`config.mk`:
```
export PLATFORM = ihp-sg13g2
export DESIGN_NAME = vector_load_gather
export DESIGN_NICKNAME = d
export VERILOG_FILES = /design/src/rtl/vload_pkg.sv /design/src/rtl/vload_addr_gen.sv /design/src/rtl/vector_load_gather.sv
export SDC_FILE = /design/constraint.sdc
export NUM_CORES = 1
export LEC_CHECK = 0
export BUFFER_PORTS_ARGS = -buffer_cell sg13g2_buf_4
export CAP_MARGIN = 20
export CORE_UTILIZATION = 55
export CTS_CLUSTER_DIAMETER = 60
export DETAILED_ROUTE_END_ITERATION = 10
export PLACE_DENSITY = 0.88
export SETUP_SLACK_MARGIN = 0.05
export SLEW_MARGIN = 0
export SYNTH_ARGS = -nofsm -noshare
export SYNTH_HDL_FRONTEND = slang
export SYNTH_SLANG_ARGS = --single-unit
export TNS_END_PERCENT = 20
```
`constraint.sdc`:
```
create_clock -name clk -period 10.8 [get_ports clk]
set_input_delay 2.16 -clock clk [delete_from_list [all_inputs] [get_ports clk]]
set_output_delay 2.16 -clock clk [all_outputs]
set_load 0.05 [all_outputs]
```
`src/rtl/vload_pkg.sv`:
```
// Shared types and constants for the vector-load gather stage.
//   vload_state_t : FSM encoding (IDLE, FETCH, DONE)
//   S/V/SIZE defaults : scalar width, vector width, ROM depth shared with the image ROM
//   calc_lanes / idx_width : derived lane count and lane-index width
package vload_pkg;

    typedef enum logic [1:0] {
        IDLE  = 2'd0,
        FETCH = 2'd1,
        DONE  = 2'd2
    } vload_state_t;

    localparam int S_DEFAULT    = 32;
    localparam int V_DEFAULT    = 192;
    localparam int SIZE_DEFAULT = 30015;

    function automatic int calc_lanes(input int s, input int v);
        return v / s;
    endfunction

    function automatic int idx_width(input int lanes);
        return (lanes > 1) ? $clog2(lanes) : 1;
    endfunction

endpackage

```
`src/rtl/vload_addr_gen.sv`:
```
// Lane index counter and running-sum address generator.
//   clk, reset     : clock, async active-high reset
//   load           : accept a new request (latch base/stride, idx=0)
//   advance        : FETCH cycle; step to the next lane unless on the last one
//   base_addr      : lane-0 word address
//   stride         : per-lane address increment
//   mem_addr       : current lane address (wraps modulo 2^S), holds outside FETCH
//   lane_idx       : current lane index
//   last_lane      : current lane is LANES-1
//   oob_hit        : current address is beyond the ROM
module vload_addr_gen
    import vload_pkg::*;
#(
    parameter int S     = S_DEFAULT,
    parameter int LANES = 6,
    parameter int SIZE  = SIZE_DEFAULT,
    parameter int IDX_W = idx_width(LANES)
) (
    input  logic             clk,
    input  logic             reset,
    input  logic             load,
    input  logic             advance,
    input  logic [S-1:0]     base_addr,
    input  logic [S-1:0]     stride,
    output logic [S-1:0]     mem_addr,
    output logic [IDX_W-1:0] lane_idx,
    output logic             last_lane,
    output logic             oob_hit
);

    logic [IDX_W-1:0] idx_q, idx_d;
    logic [S-1:0]     addr_q, addr_d;
    logic [S-1:0]     stride_q, stride_d;

    always_comb begin
        idx_d    = idx_q;
        addr_d   = addr_q;
        stride_d = stride_q;
        if (load) begin
            idx_d    = '0;
            addr_d   = base_addr;
            stride_d = stride;
        end else if (advance && !last_lane) begin
            idx_d  = idx_q + 1'b1;
            // Running sum replaces base + idx*stride; natural S-bit wrap.
            addr_d = addr_q + stride_q;
        end
    end

    always_ff @(posedge clk or posedge reset) begin
        if (reset) begin
            idx_q    <= '0;
            addr_q   <= '0;
            stride_q <= '0;
        end else begin
            idx_q    <= idx_d;
            addr_q   <= addr_d;
            stride_q <= stride_d;
        end
    end

    assign mem_addr  = addr_q;
    assign lane_idx  = idx_q;
    assign last_lane = (idx_q == IDX_W'(LANES - 1));
    assign oob_hit   = (addr_q >= S'(SIZE));

endmodule

```
`src/rtl/vector_load_gather.sv`:
```
// Vector-load gather stage: fetches LANES strided words from the image ROM
// and packs them into one V-bit vector.
//   clk, reset : clock, async active-high reset
//   start      : request pulse, accepted only when not busy
//   base_addr  : lane-0 word address
//   stride     : address increment between lanes
//   mem_addr   : ROM address (combinational-read ROM)
//   mem_rd     : ROM data, only [S-1:0] used
//   vec_out    : gathered vector, lane i at [S*i +: S]
//   done       : one-cycle pulse, vec_out complete
//   busy       : FETCH in progress
//   oob        : some lane of the current request was out of bounds
//
// state | meaning
// IDLE  | waiting for start
// FETCH | one lane fetched per cycle
// DONE  | done pulse; start here chains straight into FETCH
module vector_load_gather
    import vload_pkg::*;
#(
    parameter int S    = S_DEFAULT,
    parameter int V    = V_DEFAULT,
    parameter int SIZE = SIZE_DEFAULT
) (
    input  logic         clk,
    input  logic         reset,
    input  logic         start,
    input  logic [S-1:0] base_addr,
    input  logic [S-1:0] stride,
    output logic [S-1:0] mem_addr,
    input  logic [V-1:0] mem_rd,
    output logic [V-1:0] vec_out,
    output logic         done,
    output logic         busy,
    output logic         oob
);

    localparam int LANES = calc_lanes(S, V);
    localparam int IDX_W = idx_width(LANES);

    vload_state_t     state_q, state_d;
    logic [V-1:0]     vec_q, vec_d;
    logic             oob_q, oob_d;
    logic             load;
    logic [IDX_W-1:0] lane_idx;
    logic             last_lane;
    logic             oob_hit;
    logic             unused_rd_hi;

    assign unused_rd_hi = ^mem_rd[V-1:S];

    vload_addr_gen #(
        .S     (S),
        .LANES (LANES),
        .SIZE  (SIZE),
        .IDX_W (IDX_W)
    ) u_addr_gen (
        .clk       (clk),
        .reset     (reset),
        .load      (load),
        .advance   (state_q == FETCH),
        .base_addr (base_addr),
        .stride    (stride),
        .mem_addr  (mem_addr),
        .lane_idx  (lane_idx),
        .last_lane (last_lane),
        .oob_hit   (oob_hit)
    );

    always_comb begin
        state_d = state_q;
        vec_d   = vec_q;
        oob_d   = oob_q;
        load    = 1'b0;
        case (state_q)
            IDLE, DONE: begin
                if (start) begin
                    load    = 1'b1;
                    vec_d   = '0;
                    oob_d   = 1'b0;
                    state_d = FETCH;
                end else begin
                    state_d = IDLE;
                end
            end
            FETCH: begin
                for (int i = 0; i < LANES; i++) begin
                    if (lane_idx == IDX_W'(i)) begin
                        vec_d[i*S +: S] = oob_hit ? '0 : mem_rd[S-1:0];
                    end
                end
                if (oob_hit) begin
                    oob_d = 1'b1;
                end
                if (last_lane) begin
                    state_d = DONE;
                end
            end
            default: state_d = IDLE;
        endcase
    end

    always_ff @(posedge clk or posedge reset) begin
        if (reset) begin
            state_q <= IDLE;
            vec_q   <= '0;
            oob_q   <= 1'b0;
        end else begin
            state_q <= state_d;
            vec_q   <= vec_d;
            oob_q   <= oob_d;
        end
    end

    assign vec_out = vec_q;
    assign oob     = oob_q;
    assign done    = (state_q == DONE);
    assign busy    = (state_q == FETCH);

endmodule
```
Yosys cells after proc, flatten, opt, wreduce, memory -nomap -nowiden
Cells that the tools add are included.
{"block": "classes", "magnitude_cmp": 1, "mux": 21, "reduce_logical": 14, "eq_ne": 15, "n_addsub": 2}
{"cell": "$pmux 192 s2", "n": 1}
{"cell": "$mux 32", "n": 9}
{"cell": "$mux 192", "n": 1}
{"cell": "$add 32x32->32", "n": 1}
{"cell": "$ge 32x15->1 const B", "n": 1}
{"cell": "$reduce_and 3->1", "n": 7}
{"cell": "$ne 2x2->1 const B", "n": 8}
{"cell": "$eq 3x2->1 const B", "n": 2}
{"cell": "$eq 3x3->1 const B", "n": 2}
{"cell": "$mux 3", "n": 2}
{"cell": "$mux 1", "n": 5}
{"cell": "$pmux 2 s2", "n": 1}
{"cell": "$reduce_bool 2->1", "n": 2}
{"cell": "$add 3x1->3 const B", "n": 1}
{"cell": "$eq 3x1->1 const B", "n": 1}
{"cell": "$logic_not 3->1", "n": 1}
{"cell": "$eq 2x1->1 const B", "n": 1}
{"cell": "$eq 2x2->1 const B", "n": 1}
{"cell": "$logic_not 2->1", "n": 1}
{"cell": "$mux 2", "n": 1}
{"cell": "$pmux 1 s2", "n": 1}
{"cell": "$reduce_or 2->1", "n": 1}
{"cell": "$logic_and 1x1->1", "n": 1}
{"cell": "$logic_not 1->1", "n": 1}
{"block": "word_totals", "wordCells": 64, "inputBits": 259, "regBits": 262, "out_inout_bits": 227}

Depth between registers and ports, before layout
Gate-level depths: netlist of run 1.
{"block": "logic_depth", "depth_word": 5, "ltp_mapped": 14, "mapped_depth_nobuf": 12}

Hierarchy
From an unflattened synthesis of run 1, not the netlist that was laid out.
{"block": "unflattened", "cells_unflattened": 1256, "area_unflattened_um2": 24740.7}
{"module": "vector_load_gather", "cells_each": 716, "instances": 1, "area_per_inst_um2": 16699.7, "seq_area_each_um2": 9552.8}
{"module": "vload_addr_gen", "cells_each": 540, "instances": 1, "area_per_inst_um2": 8041.0, "seq_area_each_um2": 3282.2}

Worst setup path before layout of run 1
No wires, ideal clock.
{"block": "synth_path", "kind": "input to register", "start": "input start", "end": "register u_addr_gen.stride_q[17]", "required_time_ps": 10670, "path_buffers": 3, "slack_ps": 7791, "path_stages": 6, "arrival_ps": 2879, "setup_time_ps": 130, "cell_sequence": "nor2b_1 buf_1 buf_1 buf_1 nand2_1 o21ai_1"}
{"block": "synth_via", "elab_chain_len": 2}
{"item": "start, declared", "line": "vector_load_gather.sv:27", "source": "input logic start,"}
{"item": "$mux 1", "line": "vector_load_gather.sv:77", "source": "if (start) begin"}
{"item": "$mux 1", "line": "vector_load_gather.sv:75", "source": "case (state_q)"}
{"item": "end signal, assigned", "line": "vload_addr_gen.sv:58", "source": "stride_q <= stride_d;"}
{"item": "end, declared", "line": "vload_addr_gen.sv:33", "source": "logic [S-1:0] stride_q, stride_d;"}
Every way passes these cells.
A chain may end at the register's enable or synchronous reset.

Worst setup path after layout of run 1
{"block": "layout_path", "start": "input start", "end": "register vec_q[148], in the netlist vec_out[148]"}
{"block": "layout_via", "elab_chain_len": 2}
{"item": "$ne 2x2->1 (no line)"}
{"item": "$reduce_and 3->1 (no line)"}
{"item": "end signal, assigned", "line": "vector_load_gather.sv:110", "source": "vec_q <= vec_d;"}
{"item": "end, declared", "line": "vector_load_gather.sv:42", "source": "logic [V-1:0] vec_q, vec_d;"}
Every way passes these cells.

==> results of run 1 <==
[Yosys cell counts (2+ instances only)]
| cell type | count |
|---|---|
| a21o_1 | 11 |
| a21oi_1 | 45 |
| a221oi_1 | 6 |
| a22oi_1 | 10 |
| and2_1 | 12 |
| and3_1 | 3 |
| and4_1 | 3 |
| buf_1 | 85 |
| buf_2 | 15 |
| buf_4 | 4 |
| buf_8 | 3 |
| dfrbpq_1 | 262 |
| inv_1 | 59 |
| mux2_1 | 23 |
| nand2_1 | 262 |
| nand2b_1 | 7 |
| nand3_1 | 44 |
| nand3b_1 | 11 |
| nand4_1 | 8 |
| nor2_1 | 68 |
| nor2b_1 | 5 |
| nor3_1 | 17 |
| nor3_2 | 5 |
| nor4_1 | 8 |
| nor4_2 | 5 |
| o21ai_1 | 264 |
| or2_1 | 18 |
| or3_1 | 2 |
| xnor2_1 | 35 |
| xor2_1 | 25 |
[cell usage in the layout, fill, tap and decap left out, drive strengths merged, types with 10 or more instances in the layout]
| cell type | instances |
|---|---|
| a21o | 12 |
| a21oi | 46 |
| a22oi | 10 |
| and2 | 12 |
| buf | 509 |
| dfrbpq | 262 |
| inv | 63 |
| mux2 | 23 |
| nand2 | 262 |
| nand3 | 44 |
| nand3b | 11 |
| nor2 | 69 |
| nor3 | 22 |
| nor4 | 13 |
| o21ai | 264 |
| or2 | 18 |
| xnor2 | 35 |
| xor2 | 25 |
[final timing paths]
check,endpoint,from,depth (start not counted),slack (ns)
worst max-delay path,vec_out[148],start,10,6.87
worst min-delay path,vec_out[72],vec_out[72],2,0.29
worst max register to register,u_addr_gen.mem_addr[31],u_addr_gen.mem_addr[4],12,8.38
worst min register to register,vec_out[72],vec_out[72],2,0.29
max in group asynchronous,vec_out[127],reset,8,7.05
min in group asynchronous,vec_out[106],reset,2,2.26
[registers in the layout, summed over array words and instances (netlist names)]
register / count
vec_out: 192
u_addr_gen.mem_addr: 32
u_addr_gen.stride_q: 32
u_addr_gen.lane_idx: 3
state_q: 2
oob: 1
[layer usage]
| layer | share of wire | routed length [microns] | GRT usage |
|---|---|---|---|
| Metal2 | 0.50 | 28700 | 0.333 |
| Metal3 | 0.44 | 24800 | 0.197 |
| Metal4 | 0.060 | 3420 | 0.00558 |
| Metal5 | 0.00040 | 23 | 0 |
[through the flow]
stage | total power, W | area (sq um) | util | setup slack [ns]
global placement | 0.00274 | 27300 | 0.675 | 6.64
floorplan | 0.00252 | 22500 | - | 4.01
global route | 0.00389 | 29400 | 0.728 | 6.72
CTS | 0.00373 | 29400 | 0.728 | 6.90
detailed placement | 0.00279 | 27300 | 0.675 | 6.63
finish | 0.00374 | 29400 | 0.728 | 6.87
[power groups by stage]
| stage | Combinational, W | Clock [W] | Sequential, W |
|---|---|---|---|
| after floorplan | 0.000839 | 0 | 0.00168 |
| after global placement | 0.00111 | 0 | 0.00163 |
| after detailed placement | 0.00115 | 0 | 0.00164 |
| after CTS | 0.00117 | 0.000923 | 0.00163 |
| after global routing | 0.00128 | 0.000960 | 0.00165 |
| final | 0.00118 | 0.000923 | 0.00163 |
[area by class of cell]
type / instances / area, sq um
Multi-Input combinational cell: 902 / 8440
Fill cell: 1594 / 11000
Inverter: 59 / 321
Sequential cell: 262 / 12800
Clock inverter: 4 / 30.8
Clock buffer: 51 / 2100
Timing Repair Buffer: 458 / 5680
[worst reg2reg max path, stage delays in order (launching register included)]
cell and delay [ns]:
dfrbpq_1 0.27, xor2_1 0.12, nand4_1 0.07, nand4_1 0.21
or2_1 0.19, a21o_1 0.13, a221oi_1 0.43, o21ai_1 0.20
and3_1 0.14, a21o_2 0.14, o21ai_1 0.13, a21oi_1 0.10
nor4_2 0.13
[cells by family after synthesis]
family,synth area share
AO/OA/AOI/OAI,0.141
AND/OR/NAND/NOR,0.177
flip-flops,0.571
multiplexers,0.0186
buffers and inverters,0.0535
XOR/XNOR,0.0388
==> metrics.csv, run 1 <==
metric,value,unit
Flop pwr share,0.437,
core area,40400,sq um
DRC violations left,0,
largest fanout on the critical path,8,
I/O Pins,486,
Num CTS Buffers,44,
clk_skew,0.00552,ns
Post-CTS Setup Bufs,0,
Worst path max stage delay,0.35,ns
Crit path max-delay family,buffers and inverters,
Leak,967,nW
CP cell instances,buf_4 -> nor2b_1 -> a21oi_1 -> nor2_1 -> buf_1 -> buf_1 -> buf_1 -> buf_1 -> nand3_1 -> o21ai_1,
vias post-DR,11500,
Layout Nets,1986,
WL/cell,32.8,microns
Num Clock Sinks,262,
largest net degree at the start of global routing,9,
Avg Inst Size Synth,16.9,sq um
CP Data Required Time,10.96,ns
fin crit share,0.364,
Max-Cap Viols,0,
Die X-Extent,237,microns
number of global-route vias before repair,11100,
post-synthesis cell count,1330,
"Top FF cell, synth",dfrbpq_1,
Clock Pin Slew Worst Setup and Hold Paths,0.03,ns
Post-Place Cells,1681,
Slew @ Worst Pin,0.501,ns
Core Rows,53,
"Slew Viols, Final",0,
sum of negative setup slack,0,ns
Initial Utilization,0.556,
Critical path buffers and inverters,5,
Via density,6.62,
number of synthesized register bits,262,
Mapped Area,22500,sq um
Synth warnings,1,
status,"finished, final reports clean",
slowest CP cell,nor2_1,
DP HPWL,42.8,mm
P&R area growth vs syn,30.8,%
PortBufs,325,
gr usage total,0.130,
CP dominant cell by count,buf_1,
endpoints failing setup,0,
diode count,0,
Synth area leaders,"dfrbpq_1 (57%), o21ai_1 (11%), nand2_1 (8.5%)",
Worst slew margin,0.800,
pwr/cell area,127,nW/um^2
Starting DRT DRC Count,1118,
switching part of the total,0.309,
die height,237,microns
switching power,0.00115,W
Final Wtd Congestion,0.563,
worst hold margin,0.285,ns
Root Driver,buf_8,
CP arrival,4.09,ns
cell taking the most area after synthesis,dfrbpq_1,
cts hold-fix bufs,0,
post-route minimum period,3.93,ns
post-CTS resize count,0,
CP startpoint kind,input pin,
n_taps,0,
sequential fraction of the synthesis area,0.571,
Crit. End Element,register,
Worst Hold Class,register to register,
clock power share,0.247,
initial antenna violation count,0,
clk buf depth,3,
area of the die,56200,sq um
GRT overflow,0,
Routed Antenna Nets,0,
VDD IR max,2960,uV
max-fanout violation count,0,
RSZ-0062 raised after global routing,no,
TritonRoute pass-1 iters,5,
Post-Syn Nets,1589,
kind of critical path,input pin to register,
cell-internal power,0.00258,W
Cell variety after synth,35,
H-tree depth,3,
Clock Latency Late Sink,0.30,ns
Final Hold Viols,0,
first-pass GRT wire length,85.1,mm
FMAX,0.254,GHz
"Cell Count, Final, Fillers Out",1736,
share of the synthesized area in the top cell type,0.571,
Logic pwr share,0.316,
final wirelength,56.9,mm
CTS tree,done,
share of layout cells above drive strength 1,0.226,
No activity file was read; power rests on OpenSTA's default activity.
==> inputs of run 2 (changes only) <==
--- a/config.mk
+++ b/config.mk
@@ -7,10 +7,10 @@
 export LEC_CHECK = 0
 export BUFFER_PORTS_ARGS = -buffer_cell sg13g2_buf_4
 export CAP_MARGIN = 20
-export CORE_UTILIZATION = 55
+export CORE_UTILIZATION = 46
 export CTS_CLUSTER_DIAMETER = 60
 export DETAILED_ROUTE_END_ITERATION = 10
-export PLACE_DENSITY = 0.88
+export PLACE_DENSITY = 0.78
 export SETUP_SLACK_MARGIN = 0.05
 export SLEW_MARGIN = 0
 export SYNTH_ARGS = -nofsm -noshare
==> constraint.sdc (replaced) <==
create_clock -name clk -period 3.2 [get_ports clk]
set_input_delay 0.64 -clock clk [delete_from_list [all_inputs] [get_ports clk]]
set_output_delay 0.64 -clock clk [all_outputs]
set_load 0.05 [all_outputs]
==> run 2 against run 1 <==
Against the previous run: final cell count grew 1.0%; utilization down 11 points; routed wire length down 4.7%; worst hold slack worse by 0.0030 ns; register-to-register slack got worse by 7.6 ns; count of clock-buffer cells in the layout up 3; flip-flop and latch count unchanged; clock skew rose by 0.0047 ns; combinational power grew to 3.3 times the previous value; global-route usage is 2.4 points lower; clock power rose to 3.5 times the previous value; non-clock buffer count rose by 14; critical path type is now register to register; largest power group unchanged.
==> metrics.csv, run 2 (synthesis results as in run 1) <==
metric,value,unit,change
FMAX,0.411,GHz,
DP HPWL,43.6,mm,+1.9%
VDD IR max,8460,uV,+190%
area of the die,65600,sq um,+17%
most frequent cells in the layout,"buf_4 (325), o21ai_1 (264), nand2_1 (262), dfrbpq_1 (262), buf_1 (141)",,
TritonRoute pass-1 iters,5,,unchanged
Worst Hold Class,register to register,,
sum of negative setup slack,0,ns,unchanged
n_taps,0,,unchanged
max-fanout violation count,0,,unchanged
clk_skew,0.0102,ns,+0.00467 ns
Max-Cap Viols,0,,unchanged
FF-to-FF path depth,12,,unchanged
worst min-delay path endpoint,vec_out[56],,
Post-Place Cells,1695,,+0.83%
Hold Startpoint,vec_out[56],,
vias post-DR,10900,,-5.4%
CP startpoint kind,register,,
Crit Reg-Reg Startpoint,u_addr_gen.mem_addr[4],,
Crit. End Element,register,,
Core Rows,58,,+9.4%
R2R Path End,u_addr_gen.mem_addr[31],,
Final Wtd Congestion,0.538,,-4.5%
die height,256,microns,+8.0%
Clock Pin Slew Worst Setup and Hold Paths,0.03,ns,about the same
PortBufs,325,,unchanged
kind of critical path,register to register,,
largest fanout on the critical path,8,,unchanged
final wirelength,54.3,mm,-4.7%
Num Clock Sinks,262,,unchanged
GRT overflow,0,,unchanged
status,"finished, final reports clean",,
core area,48300,sq um,+20%
Die X-Extent,256,microns,+8.0%
CP arrival,2.60,ns,-1.49 ns
DRC violations left,0,,unchanged
largest net degree at the start of global routing,9,,unchanged
post-route minimum period,2.43,ns,
Initial Utilization,0.465,,-0.0912
Starting DRT DRC Count,607,,-46%
WL/cell,30.9,microns,-5.7%
Worst slew margin,0.756,,-0.0446
"Cell Count, Final, Fillers Out",1754,,+1.0%
Final Hold Viols,0,,unchanged
diode count,0,,unchanged
"commonest non-fill, non-tap cell in the layout",buf_4,,
initial antenna violation count,0,,unchanged
CP Data Required Time,3.37,ns,-7.59 ns
Slew @ Worst Pin,0.612,ns,+0.112 ns
fin crit share,0.760,,
clk buf depth,3,,unchanged
Routed Antenna Nets,0,,unchanged
Layout Nets,2002,,+0.81%
gr usage total,0.106,,-0.0237
share of layout cells above drive strength 1,0.230,,+0.00338
I/O Pins,486,,unchanged
"Slew Viols, Final",0,,unchanged
number of global-route vias before repair,10900,,-1.9%
RSZ-0062 raised after global routing,no,,
P&R area growth vs syn,31.9,%,
first-pass GRT wire length,81.1,mm,-4.7%
Largest register FFs,192,,unchanged
post-CTS resize count,0,,unchanged
Leak,1420,nW,+47%
Root Driver,buf_8,,
H-tree depth,3,,unchanged
CTS tree,done,,
Via density,6.20,,-6.4%
endpoints failing setup,0,,unchanged
worst hold path depth,2,,unchanged
Clock Latency Late Sink,0.31,ns,about the same
Num CTS Buffers,46,,+4.5%
R2R setup slack,0.77,ns,-7.61 ns
Post-CTS Setup Bufs,0,,unchanged
pwr/cell area,428,nW/um^2,+240%
cts hold-fix bufs,0,,unchanged
-- run 2: changes by cell type in the layout (fill, tap and decap cells not counted) --
cell | before | now
buf_8 | 10 | 12
buf_16 | 41 | 43
inv_4 | 1 | 2
buf_2 | 0 | 5
buf_1 | 133 | 141
-- run 2: worst max-delay path: stages, from the launching register on --
cell      delay [ns]
dfrbpq_1        0.27
xor2_1          0.13
nand4_1         0.08
nand4_1         0.22
or2_1           0.20
a21o_1          0.14
a221oi_1        0.40
o21ai_1         0.20
and3_1          0.14
a21o_2          0.15
o21ai_1         0.11
a21oi_1         0.10
nor4_2          0.15
-- run 2: how the worst max path moves through the flow --
stage / startpoint / to / slack, ns / cells past startpoint
2_1_floorplan: reset / oob / 0.11 / 1
3_3_place_gp: start / vec_out[129] / 0.85 / 9
3_5_place_dp: start / vec_out[135] / 0.79 / 9
4_1_cts: u_addr_gen.mem_addr[4] / u_addr_gen.mem_addr[31] / 0.81 / 12
5_1_grt: u_addr_gen.mem_addr[4] / u_addr_gen.mem_addr[31] / 0.51 / 12
6_report: u_addr_gen.mem_addr[4] / u_addr_gen.mem_addr[31] / 0.77 / 12
-- run 2: stage by stage --
stage          hold WS (ns)  worst slack [ns]   util  cell area (sq um)  total power (W)
3_3_place_gp          0.274             0.851  0.567              27400          0.00931
6_report              0.282             0.770  0.614              29700           0.0127
3_5_place_dp          0.278             0.795  0.567              27400          0.00942
4_1_cts               0.286             0.806  0.614              29700           0.0127
5_1_grt               0.297             0.510  0.614              29700           0.0133
2_1_floorplan         0.320             0.113      -              22500          0.00848
-- run 2: power by group --
group | internal, W | switching (W)
combinational | 0.00155 | 0.00237
clock | 0.00220 | 0.00104
sequential | 0.00510 | 0.000424
-- run 2: routing by layer --
| layer | wire, microns | share of wire | vias up | track usage |
|---|---|---|---|---|
| Metal1 | - | - | 5499 | - |
| Metal2 | 27200 | 0.50 | 5113 | 0.254 |
| Metal3 | 25600 | 0.47 | 263 | 0.178 |
| Metal4 | 1390 | 0.026 | 4 | 0.00145 |
| Metal5 | 36 | 0.00066 | - | 0 |
-- run 2: layout make-up --
class / instances / area, sq um
clock buffers: 54 / 2210
multi-input cells: 902 / 8440
flip-flops and latches: 262 / 12800
fillers: 2347 / 18700
repair buffers: 472 / 5810
inverters: 59 / 323
clock inverters: 5 / 39.9
==> inputs of run 3 (changes only) <==
--- a/config.mk
+++ b/config.mk
@@ -7,10 +7,10 @@
 export LEC_CHECK = 0
 export BUFFER_PORTS_ARGS = -buffer_cell sg13g2_buf_4
 export CAP_MARGIN = 20
-export CORE_UTILIZATION = 46
+export CORE_UTILIZATION = 51
 export CTS_CLUSTER_DIAMETER = 60
 export DETAILED_ROUTE_END_ITERATION = 10
-export PLACE_DENSITY = 0.78
+export PLACE_DENSITY = 0.82
 export SETUP_SLACK_MARGIN = 0.05
 export SLEW_MARGIN = 0
 export SYNTH_ARGS = -nofsm -noshare
==> constraint.sdc (replaced) <==
create_clock -name clk -period 2.5 [get_ports clk]
set_input_delay 0.5 -clock clk [delete_from_list [all_inputs] [get_ports clk]]
set_output_delay 0.5 -clock clk [all_outputs]
set_load 0.05 [all_outputs]
==> run 3 against run 2 <==
Against the previous run: global-route usage up 1.1 points; critical path depth up 1; flip-flop and latch count unchanged; final cell count rose by 0.46%; register-to-register slack got worse by 0.53 ns; critical path type unchanged; critical endpoint unchanged; largest cell class unchanged; largest power group unchanged.
==> metrics.csv, run 3 (synthesis results as in run 1) <==
metric,value,unit,change
status,"finished, final reports clean",,
Slew @ Worst Pin,0.523,ns,-0.0893 ns
RSZ-0062 raised after global routing,no,,
FMAX,0.442,GHz,+7.5%
max-fanout violation count,0,,unchanged
Flop pwr share,0.432,,-0.003
largest fanout on the critical path,7,,-1
Core Rows,55,,-5.2%
"Slew Viols, Final",0,,unchanged
Leak,1130,nW,-21%
Via density,6.28,,+1.3%
H-tree depth,3,,unchanged
final wirelength,54.8,mm,+0.99%
Worst path max stage delay,0.26,ns,-0.14 ns
clock power share,0.256,,about the same
"commonest non-fill, non-tap cell in the layout",buf_4,,
Initial Utilization,0.517,,+0.0513
largest net degree at the start of global routing,9,,unchanged
n_taps,0,,unchanged
Critical path buffers and inverters,1,,+1
Final Hold Viols,0,,unchanged
VDD IR max,7930,uV,-6.4%
share of layout cells above drive strength 1,0.235,,+0.00520
clk buf depth,3,,unchanged
R2R setup slack,0.24,ns,-0.53 ns
final setup margin,0.239,ns,-0.531 ns
first-pass GRT wire length,82.7,mm,+2.1%
Root Driver,buf_8,,
clk_skew,0.00865,ns,-0.00154 ns
cell-internal power,0.0114,W,+29%
switching power,0.00496,W,+29%
area of the die,60000,sq um,-8.5%
TritonRoute pass-1 iters,5,,unchanged
die height,245,microns,-4.3%
fin crit share,0.905,,+0.145
Largest register FFs,192,,unchanged
Starting DRT DRC Count,821,,+35%
switching part of the total,0.304,,+0.00150
Worst slew margin,0.791,,+0.0356
Max-Cap Viols,0,,unchanged
CP Data Required Time,2.68,ns,-0.69 ns
endpoints failing setup,0,,unchanged
post-route minimum period,2.26,ns,-0.169 ns
Layout Nets,2008,,+0.30%
slowest CP cell,dfrbpq_1,,
number of global-route vias before repair,10900,,-0.24%
DRC violations left,0,,unchanged
CTS tree,done,,
Clock Latency Late Sink,0.31,ns,about the same
P&R area growth vs syn,32.4,%,
core area,43500,sq um,-9.9%
diode count,0,,unchanged
CP cell instances,xnor2_1 -> or3_1 -> nor4_2 -> and3_1 -> a21o_1 -> a221oi_1 -> buf_1 -> nor4_2 -> nor3_2 -> nor3_1 -> nor3_1 -> nor4_1 -> nor4_2,,
cts hold-fix bufs,0,,unchanged
Worst Hold Class,register to register,,
vias post-DR,11100,,+1.8%
Logic pwr share,0.312,,+0.003
Num Clock Sinks,262,,unchanged
CP startpoint kind,register,,
I/O Pins,486,,unchanged
Clock Pin Slew Worst Setup and Hold Paths,0.03,ns,about the same
Num CTS Buffers,47,,+2.2%
pwr/cell area,549,nW/um^2,+28%
Place WS,0.261,ns,-0.534 ns
PortBufs,325,,unchanged
Crit path max-delay family,simple AND/OR/NAND/NOR gates,,
sum of negative setup slack,0,ns,unchanged
WL/cell,31.1,microns,+0.53%
CP arrival,2.44,ns,-0.16 ns
most frequent cells in the layout,"buf_4 (327), o21ai_1 (264), nand2_1 (262), dfrbpq_1 (260), buf_1 (140)",,
GRT overflow,0,,unchanged
CP dominant cell by count,nor4_2,,
Routed Antenna Nets,0,,unchanged
initial antenna violation count,0,,unchanged
DP HPWL,43.3,mm,-0.75%
filler instances,1924,,-18%
"Cell Count, Final, Fillers Out",1762,,+0.46%
total power,0.0163,W,+29%
gr usage total,0.118,,+0.0115
Final Wtd Congestion,0.581,,+8.0%
Die X-Extent,245,microns,-4.3%
kind of critical path,register to register,,
Post-Place Cells,1699,,+0.24%
Crit. End Element,register,,
run 3: changes by cell type in the layout (fill, tap and decap cells not counted), sizes merged:
cell,before,now
buf,526,531
inv,64,67
run 3: stage by stage:
step / utilization / hold slack, ns / area, sq um
global route: 0.684 / 0.294 / 29700
global placement: 0.631 / 0.274 / 27500
floorplan: - / 0.320 / 22500
detailed placement: 0.631 / 0.278 / 27500
CTS: 0.683 / 0.286 / 29700
finish: 0.684 / 0.283 / 29700
run 3: area by class of cell:
cell class	instances	area [sq um]	share of cell area
clock inverter	8	65.3	0.00220
timing repair buffer	477	5870	0.197
clock buffer	54	2210	0.0743
inverter	59	327	0.0110
sequential	262	12800	0.432
multi-input combinational	902	8440	0.284
run 3: power groups by stage:
stage	combinational, W	sequential [W]	clock, W
2_1_floorplan	0.00362	0.00720	0
3_3_place_gp	0.00485	0.00708	0
3_5_place_dp	0.00500	0.00710	0
4_1_cts	0.00506	0.00705	0.00418
5_1_grt	0.00556	0.00714	0.00435
6_report	0.00510	0.00706	0.00417
run 3: path summary, 6_finish.rpt:
kind | endpoint | start | cells past startpoint
max | u_addr_gen.mem_addr[31] | u_addr_gen.mem_addr[18] | 13
min | vec_out[88] | vec_out[88] | 2
max reg2reg | u_addr_gen.mem_addr[31] | u_addr_gen.mem_addr[18] | 13
min reg2reg | vec_out[88] | vec_out[88] | 2
max in group asynchronous | vec_out[147] | reset | 5
min in group asynchronous | vec_out[159] | reset | 3
run 3: worst reg2reg max path, stage by stage (launching register included):
cell and delay (ns):
dfrbpq_1 0.26, xnor2_1 0.17, or3_1 0.20, nor4_2 0.19, and3_1 0.16, a21o_1 0.08
a221oi_1 0.08, buf_1 0.17, nor4_2 0.21, nor3_2 0.12, nor3_1 0.14, nor3_1 0.08
nor4_1 0.19, nor4_2 0.08
run 3: repair_timing:
action	4_1_cts	5_1_grt
resized for setup	0	2
endpoints found under the setup margin	0	1
setup buffers	0	1
run 3: metal layers:
| metal | GRT usage | vias to the layer above | wire length, microns | share of wire |
|---|---|---|---|---|
| Metal5 | 0 | - | 13 | 0.00024 |
| Metal4 | 0.00554 | 4 | 2610 | 0.048 |
| Metal3 | 0.184 | 348 | 24700 | 0.45 |
| Metal2 | 0.294 | 5205 | 27500 | 0.50 |
| Metal1 | - | 5515 | - | - |
